$ cat config.mk
export PLATFORM = asap7
export DESIGN_NAME = bus_datapath_seq
export DESIGN_NICKNAME = d
export VERILOG_FILES = /design/src/rtl/dp_pkg.sv /design/src/rtl/dp_alu.sv /design/src/rtl/bus_datapath_seq.sv
export SDC_FILE = /design/constraint.sdc
export NUM_CORES = 2
export LEC_CHECK = 0
export ABC_AREA = 0
export BUFFER_PORTS_ARGS = -buffer_cell BUFx3_ASAP7_75t_R
export CAP_MARGIN = 5
export CELL_PAD_IN_SITES_DETAIL_PLACEMENT = 1
export CELL_PAD_IN_SITES_GLOBAL_PLACEMENT = 1
export CORE_MARGIN = 1
export CORE_UTILIZATION = 54
export CORNER = BC
export DETAILED_ROUTE_END_ITERATION = 8
export PLACE_DENSITY = 0.95
export SLEW_MARGIN = 40
export SYNTH_ARGS = -nofsm -noshare
export SYNTH_HDL_FRONTEND = slang
export SYNTH_HIERARCHICAL = 1
export SYNTH_MINIMUM_KEEP_SIZE = 0
export SYNTH_SLANG_ARGS = --single-unit
export TNS_END_PERCENT = 100
$ cat constraint.sdc
# times in ps, capacitances in fF
create_clock -name clock -period 1500 [get_ports clock]
set_input_delay 150 -clock clock [delete_from_list [all_inputs] [get_ports clock]]
set_output_delay 150 -clock clock [all_outputs]
set_load 2 [all_outputs]
$ cat src/rtl/dp_pkg.sv
// Shared types for the single-bus datapath: opcodes, sequencer states and bus sources.
package dp_pkg;

  localparam int RIDX_W = 5;

  typedef enum logic [2:0] {
    op_add = 3'b000,
    op_sub = 3'b001,
    op_and = 3'b010,
    op_or  = 3'b011,
    op_shl = 3'b100,
    op_shr = 3'b101,
    op_ldi = 3'b110,
    op_mul = 3'b111
  } op_t;

  typedef enum logic [2:0] {
    st_idle,
    st_t1,
    st_t2,
    st_t3,
    st_t4,
    st_wb,
    st_done
  } state_t;

  typedef enum logic [2:0] {
    bus_none,
    bus_rb,
    bus_rc,
    bus_zlo,
    bus_zhi,
    bus_imm
  } bus_src_t;

endpackage

$ cat src/rtl/dp_alu.sv
// Combinational ALU for the bus datapath; 2W-bit result so a full product fits.
// The signed multiply exists only when DP_MUL_EN is defined.
module dp_alu
  import dp_pkg::*;
#(
  parameter int W = 32
) (
  input  logic [W-1:0]   a,
  input  logic [W-1:0]   b,
  input  op_t            op,
  output logic [2*W-1:0] result
);

  localparam int SHW = $clog2(W);
  localparam int W2  = 2 * W;

  logic [SHW-1:0] shamt;
  logic [W-1:0]   low;

  // Only the low log2(W) bits of the operand set the shift distance.
  assign shamt = b[SHW-1:0];

  always_comb begin
    low = '0;
    case (op)
      op_add:  low = a + b;
      op_sub:  low = a - b;
      op_and:  low = a & b;
      op_or:   low = a | b;
      op_shl:  low = a << shamt;
      op_shr:  low = a >> shamt;
      default: low = '0;
    endcase
    result = {{W{1'b0}}, low};
`ifdef DP_MUL_EN
    if (op == op_mul) begin
      result = W2'($signed(a)) * W2'($signed(b));
    end
`endif
  end

endmodule

$ cat src/rtl/bus_datapath_seq.sv
// Single-bus datapath (registers, Y, Z, HI, LO) driven by an internal micro-step sequencer.
// Define DP_MUL_EN to enable the signed MUL opcode; otherwise MUL is rejected as illegal.
module bus_datapath_seq
  import dp_pkg::*;
#(
  parameter int W       = 32,
  parameter int NREGS   = 16,
  parameter int R0_ZERO = 1
) (
  input  logic              clock,
  input  logic              clear,
  input  logic              cmd_valid,
  output logic              cmd_ready,
  input  op_t               cmd_op,
  input  logic [RIDX_W-1:0] cmd_ra,
  input  logic [RIDX_W-1:0] cmd_rb,
  input  logic [RIDX_W-1:0] cmd_rc,
  input  logic [W-1:0]      cmd_imm,
  output logic              done,
  output logic              err,
  output logic [W-1:0]      bus_out,
  input  logic [RIDX_W-1:0] rd_sel,
  output logic [W-1:0]      rd_data,
  output logic [W-1:0]      hi_out,
  output logic [W-1:0]      lo_out
);

  localparam int NSLOT = 2 ** RIDX_W;
`ifdef DP_MUL_EN
  localparam int ZW = 2 * W;
`else
  localparam int ZW = W;
`endif

  state_t            state_reg, state_next;
  op_t               op_reg;
  logic [RIDX_W-1:0] ra_reg, rb_reg, rc_reg;
  logic [W-1:0]      imm_reg, y_reg, hi_reg, lo_reg;
  logic [ZW-1:0]     z_reg;
  logic              err_reg;
  logic [W-1:0]      regs_reg [NREGS];
  logic [W-1:0]      rf_view [NSLOT];
  logic [NREGS-1:0]  rf_we;
  logic [W-1:0]      zlow, zhigh;
  logic [2*W-1:0]    alu_result;
  bus_src_t          bus_src;
  logic              y_load, z_load, rf_load, lo_load, hi_load;
  logic              cmd_bad;

  function automatic logic idx_ok(input logic [RIDX_W-1:0] idx);
    return int'(idx) < NREGS;
  endfunction

  // Pad the register file to the full index space so out-of-range reads give zero.
  genvar gi;
  generate
    for (gi = 0; gi < NSLOT; gi++) begin : g_view
      if (gi < NREGS) begin : g_live
        assign rf_view[gi] = regs_reg[gi];
      end else begin : g_pad
        assign rf_view[gi] = '0;
      end
    end

    for (gi = 0; gi < NREGS; gi++) begin : g_we
      if (gi == 0 && R0_ZERO != 0) begin : g_r0
        assign rf_we[gi] = 1'b0;
      end else begin : g_rn
        assign rf_we[gi] = rf_load && (ra_reg == RIDX_W'(gi));
      end
    end
  endgenerate

  assign zlow = z_reg[W-1:0];
`ifdef DP_MUL_EN
  assign zhigh = z_reg[ZW-1:W];
`else
  logic unused_alu_hi;
  assign zhigh         = '0;
  assign unused_alu_hi = ^alu_result[2*W-1:W];
`endif

  dp_alu #(.W(W)) u_alu (
    .a      (y_reg),
    .b      (bus_out),
    .op     (op_reg),
    .result (alu_result)
  );

  // Only fields the opcode actually uses are range-checked.
  always_comb begin
    cmd_bad = 1'b0;
    case (cmd_op)
      op_ldi: cmd_bad = !idx_ok(cmd_ra);
      op_mul: begin
`ifdef DP_MUL_EN
        cmd_bad = !idx_ok(cmd_rb) || !idx_ok(cmd_rc);
`else
        cmd_bad = 1'b1;
`endif
      end
      default: cmd_bad = !idx_ok(cmd_ra) || !idx_ok(cmd_rb) || !idx_ok(cmd_rc);
    endcase
  end

  always_comb begin
    state_next = state_reg;
    bus_src    = bus_none;
    y_load     = 1'b0;
    z_load     = 1'b0;
    rf_load    = 1'b0;
    lo_load    = 1'b0;
    hi_load    = 1'b0;
    case (state_reg)
      st_idle: begin
        if (cmd_valid) begin
          state_next = (cmd_bad || cmd_op == op_ldi) ? st_wb : st_t1;
        end
      end
      st_t1: begin
        bus_src    = bus_rb;
        y_load     = 1'b1;
        state_next = st_t2;
      end
      st_t2: begin
        bus_src    = bus_rc;
        z_load     = 1'b1;
        state_next = st_t3;
      end
      st_t3: begin
        bus_src = bus_zlo;
        if (op_reg == op_mul) begin
          lo_load    = 1'b1;
          state_next = st_t4;
        end else begin
          rf_load    = 1'b1;
          state_next = st_done;
        end
      end
      st_t4: begin
        bus_src    = bus_zhi;
        hi_load    = 1'b1;
        state_next = st_done;
      end
      st_wb: begin
        // A rejected command idles here for one cycle without touching anything.
        if (!err_reg) begin
          bus_src = bus_imm;
          rf_load = 1'b1;
        end
        state_next = st_done;
      end
      st_done: state_next = st_idle;
      default: state_next = st_idle;
    endcase
  end

  always_comb begin
    bus_out = '0;
    case (bus_src)
      bus_rb:  bus_out = rf_view[rb_reg];
      bus_rc:  bus_out = rf_view[rc_reg];
      bus_zlo: bus_out = zlow;
      bus_zhi: bus_out = zhigh;
      bus_imm: bus_out = imm_reg;
      default: bus_out = '0;
    endcase
  end

  always_ff @(posedge clock) begin
    if (!clear) begin
      state_reg <= st_idle;
      op_reg    <= op_add;
      ra_reg    <= '0;
      rb_reg    <= '0;
      rc_reg    <= '0;
      imm_reg   <= '0;
      err_reg   <= 1'b0;
      y_reg     <= '0;
      z_reg     <= '0;
      hi_reg    <= '0;
      lo_reg    <= '0;
    end else begin
      state_reg <= state_next;
      if (cmd_valid && cmd_ready) begin
        op_reg  <= cmd_op;
        ra_reg  <= cmd_ra;
        rb_reg  <= cmd_rb;
        rc_reg  <= cmd_rc;
        imm_reg <= cmd_imm;
        err_reg <= cmd_bad;
      end
      if (y_load)  y_reg  <= bus_out;
      if (z_load)  z_reg  <= alu_result[ZW-1:0];
      if (lo_load) lo_reg <= bus_out;
      if (hi_load) hi_reg <= bus_out;
    end
  end

  always_ff @(posedge clock) begin
    if (!clear) begin
      for (int i = 0; i < NREGS; i++) regs_reg[i] <= '0;
    end else begin
      for (int i = 0; i < NREGS; i++) begin
        if (rf_we[i]) regs_reg[i] <= bus_out;
      end
    end
  end

  assign cmd_ready = (state_reg == st_idle);
  assign done      = (state_reg == st_done);
  assign err       = done && err_reg;
  assign rd_data   = rf_view[rd_sel];
  assign hi_out    = hi_reg;
  assign lo_out    = lo_reg;

endmodule

# Yosys cells after proc, flatten, opt, wreduce, memory -nomap -nowiden
# Memories as Yosys holds them, arrays and structs flattened.
# Index checks and enable logic that the tools add are counted.
# op_classes
n_addsub	2
magnitude_cmp	6
eq_ne	34
n_shift	2
n_mux	87
bitwise	20
n_reduce_logical	26
# ops
cell	count
$mux W32	21
$bmux W32 S5	3
$pmux W32 S6	1
$pmux W32 S4	1
$mux W1	53
$eq A5 B4 Y1 const B	8
$add A32 B32 Y32	1
$and A32 B32 Y32	1
$or A32 B32 Y32	1
$shl A32 B5 Y32	1
$shr A32 B5 Y32	1
$sub A32 B32 Y32	1
$pmux W3 S5	2
$eq A3 B3 Y1 const B	9
$eq A5 B3 Y1 const B	4
$eq A3 B2 Y1 const B	6
$ge A6 B6 Y1 const B	3
$not A5 Y6	3
$logic_and A1 B1 Y1	17
$lt A5 B5 Y1 const B	3
$or A1 B1 Y1	15
$eq A5 B2 Y1 const B	2
$eq A3 B1 Y1 const B	3
$mux W3	3
8 further kinds	14
# totals
reg_bits	182
ramBits	512
inputBits	58
out_inout_bits	131
word_cells	189
mem_count	1
# memory_table
name	depth	width	rd	rd_clocked_by_memory_dff	write_ports	line_no	text
regs_reg	16	32	16	0	16	bus_datapath_seq.sv:41	logic [W-1:0] regs_reg [NREGS];

# Longest topological paths before layout
# logic_depth
word_depth	9
ltp_mapped	24
ltp_nobuf	20

# Modules after synthesis
# The synthesis kept the hierarchy.
# by_module_without_submodules
mod	n_inst	cells_each	area_per_inst_um2	seq_area_each_um2
bus_datapath_seq	1	5114	599.078	193.039
dp_alu	1	1232	125.373	0.000

# Worst setup path after synthesis
# No wires, ideal clock.
# synth_path
path_kind	register to register
from	register rc_reg[0]
to	register z_reg[29]
setup_ps	15.2
arrival_time_ps	554.8
required_time_ps	1484.8
slack_ps	930.0
path_stages_with_launch	24
path_buffers	6
period_less_slack_ps	570.0
cell_sequence	DFFHQNx1 BUFx6f BUFx6f BUFx4f BUFx3 NAND2x1 OA211x2 OR4x1 AO32x1 OR3x1 BUFx6f OR4x1 BUFx3 OR3x2 OA211x2 OR3x1 XNOR2x2 AND4x1 AND4x1 AOI22x1 OA211x2 XOR2x2 AO221x1 OA211x2
# synth_via
elab_chain_cells	7
word_cells_on_any_way	12
classes_between	2 x add/sub; 2 x shift; 5 x mux; 3 x bitwise
# synth_rtl
element	line_no	text
start, declared	bus_datapath_seq.sv:37	logic [RIDX_W-1:0] ra_reg, rb_reg, rc_reg;
start signal, assigned	bus_datapath_seq.sv:189	rc_reg <= cmd_rc;
$not A5 Y6 (not written as such) (*)	bus_datapath_seq.sv:162	bus_rc: bus_out = rf_view[rc_reg];
$bmux W32 S5 (*)	bus_datapath_seq.sv:162	
$mux W32 (not written as such) (*) (2 in a row)	bus_datapath_seq.sv:162	
$pmux W32 S4 (*)	bus_datapath_seq.sv:160	case (bus_src)
named net bus_out[3]	bus_datapath_seq.sv:21	output logic [W-1:0] bus_out,
$sub A32 B32 Y32, or another cell as far along	dp_alu.sv:27	op_sub: low = a - b;
$pmux W32 S6 (*)	dp_alu.sv:25	case (op)
named net alu_result[29]	bus_datapath_seq.sv:45	logic [2*W-1:0] alu_result;
end signal, assigned	bus_datapath_seq.sv:194	if (z_load) z_reg <= alu_result[ZW-1:0];
end, declared	bus_datapath_seq.sv:39	logic [ZW-1:0] z_reg;
# The timed path passes the listed nets; every way through them passes the cells marked *. The select of a mux whose other input is x is not followed.
# A chain may end at the register's enable or synchronous reset.

# Final worst setup path
# layout_path
from	register rc_reg[0]
to	register z_reg[21]
# layout_via
elab_chain_cells	7
word_cells_on_any_way	12
classes_between	2 x add/sub; 2 x shift; 5 x mux; 3 x bitwise
# layout_rtl
element	line_no
$not A5 Y6 (not written as such) (*)	bus_datapath_seq.sv:162
$bmux W32 S5 (*)	bus_datapath_seq.sv:162
$mux W32 (not written as such) (*) (2 in a row)	bus_datapath_seq.sv:162
$pmux W32 S4 (*)	bus_datapath_seq.sv:160
$sub A32 B32 Y32, or another cell as far along	dp_alu.sv:27
$pmux W32 S6 (*)	dp_alu.sv:25
named net alu_result[21]	bus_datapath_seq.sv:45
# Marks and branches as above.

==> flow_summary.yaml <==
sta:
  clock_skew_ps: 12.86
  timing.fmax_mhz: 1180
  finalSetupTns_ps: 0
  slew_headroom: 0.1738
  tightest_slew_ps: 264.4
  finalCritPeriodShare: 0.5650
  setup-violations-final: 0
  drv_slew: 0
  rsz0062_at_grt: "false"
  min_period_ps: 847.5
  final_hold_viol_count: 0
cts:
  max-clock-path-buffers: 3
  htreeDepth: 2
  cts_resized: 0
  cts_sinks: 662
  path_clk_slew_ps: 14
  clock_tree.root_cell: "BUFx8"
  insertion_delay_ps: 84
  cts_buffers: 37
  cts_setup_buffers: 0
  cts_tree: "done"
  cts_hold_buffers: 0
min_path:
  hp-class: "reg2reg"
  hold_path_depth: 1
  min_from: "hi_out[2]"
  min_to: "hi_out[2]"
yosys:
  avgSynthCellArea_um2: 0.1144
  syn_inst: 6314
  ys_warn_count: 33
  syn_area_um2: 722.1
critical_path:
  rr_endpoint: "z_reg[21]"
  worstPathRequired_ps: 1571
  rr_worst_depth: 18
  cp-startpoint: "rc_reg[0]"
  critPathKind: "reg2reg"
  crit_path_start_kind: "register"
  r2r_slack_ps: 653
  end_kind: "register"
  crit_arrival_ps: 919
  crit-reg2reg-launch: "rc_reg[0]"
  cp_max_fo: 45
route:
  m4WireLength_mm: 5.147
  drtIter0Drc: 2430
  via_per_inst: 10.15
  wl_per_cell_um: 4.040
  routed_wl_mm: 25.70
  postRouteAntennaNets: 0
  dr_wl_m3_mm: 12.05
  drt_first_pass_iters: 6
  wl_m2_mm: 7.124
  vias: 64540
  drcViolationCount: 0
power_and_ir_drop:
  power.density_mw_per_mm2: 3306
  leakage_nw: 553.9
  vdd_drop_max_v: 0.001426
  pwr-share-comb: 0.461
  seq_power_share: 0.303
  swShare: 0.3753
  net-switching-power_mw: 0.9080
  clockPowerShare: 0.235
  internal_power_mw: 1.511
grt:
  overflow: 0
  grt_max_degree: 145
  grt_pass1_vias: 56150
  grt_pass1_wl_mm: 35.67
  globalRouteTotalUtil: 0.1960
layout:
  nFillCells: 9385
  final-seq-area_um2: 193.1
  multi_input_comb_area_um2: 452.5
  drive_above_1_share: 0.3419
  fin_nets: 6052
  area_delta_synth_final_pct: 1.349
  diodes: 0
  finalInstanceArea_um2: 731.9
  largest_register_ffs: 480
run:
  drv_cap: 0
floorplan:
  dieWidth_um: 38.57
  die_h_um: 38.57
  num_io_pins: 189
  initial_utilization: 0.5427
  coreArea_mm2: 0.001331
  rows: 135
  die-area_mm2: 0.001487
place:
  port_buffers: 188
  hpwl_mm: 16.10
  place_area_um2: 706.9
  gp_congestion: 0.7039
outcome:
  status: "finished clean"
==> critical path, stage by stage, from the launching register on <==
cell      delay (ps)
DFFHQNx3          88
INVx2             60
BUFx3             58
OA211x2           58
OR3x1             21
AO32x1            23
OR3x2             47
OR4x1             82
OR4x2             70
OA21x2            25
XNOR2x2           31
XNOR2x2           31
AND4x1            28
AND2x2            16
AOI221x1          24
OAI21x1           26
XOR2x2            30
AO221x1           20
OA211x2           20
==> worst max-delay path by stage <==
| stage | end |
|---|---|
| finish | z_reg[21] |
| global route | z_reg[21] |
| floorplan | z_reg[29] |
| CTS | z_reg[21] |
| global placement | z_reg[21] |
| detailed placement | z_reg[21] |
==> through the flow <==
| step | setup slack [ps] | total power [mW] | hold slack (ps) | util | std cells |
|---|---|---|---|---|---|
| final | 652.5 | 2.419 | 37.33 | 0.5500 | 6360 |
| after global routing | 646.5 | 2.443 | 37.99 | 0.5500 | 6360 |
| after CTS | 672.6 | 2.371 | 37.62 | 0.5444 | 6335 |
| after detailed placement | 677.4 | 1.823 | 37.00 | 0.5313 | 6267 |
| after global placement | 688.8 | 1.809 | 36.94 | 0.5296 | 6258 |
| after floorplan | 930.0 | 1.690 | 35.93 | - | 6313 |
==> routing by layer <==
layer / track usage / share of wire
M2: 0.4217 / 0.28
M3: 0.3966 / 0.47
M4: 0.08190 / 0.20
M5: 0.05787 / 0.052
M6: 0 / 0.0014
M7: 0.0009679 / 0.00054
==> cell type report <==
class | instances | area share
Sequential cell | 662 | 0.2639
Inverter | 588 | 0.03532
Multi-Input combinational cell | 4411 | 0.6183
Clock inverter | 6 | 0.001893
Clock buffer | 62 | 0.02193
Timing Repair Buffer | 293 | 0.04518
Tap cell | 338 | 0.01347
==> power groups by stage <==
stage	registers [mW]	logic, mW	clock network (mW)
2_1_floorplan	0.739	0.951	0
3_3_place_gp	0.755	1.05	0
3_5_place_dp	0.755	1.07	0
4_1_cts	0.734	1.07	0.563
5_1_grt	0.734	1.13	0.582
6_report	0.734	1.12	0.569
==> layout by cell type, fill, tap and decap left out, types with 24 or more instances in the layout <==
master	count
AND2x2	166
AND3x1	209
AND4x1	24
AO21x1	887
AO221x1	119
AO32x1	31
AOI21x1	37
BUFx16f	58
BUFx3	245
DFFHQNx1	658
INVx1	579
MAJx2	49
NAND2x1	760
NOR2x1	307
OA211x2	842
OA21x2	408
OAI21x1	26
OAI22x1	45
OR2x2	53
OR3x1	137
OR4x1	68
XNOR2x2	65
(Power assumes the default switching activity.)
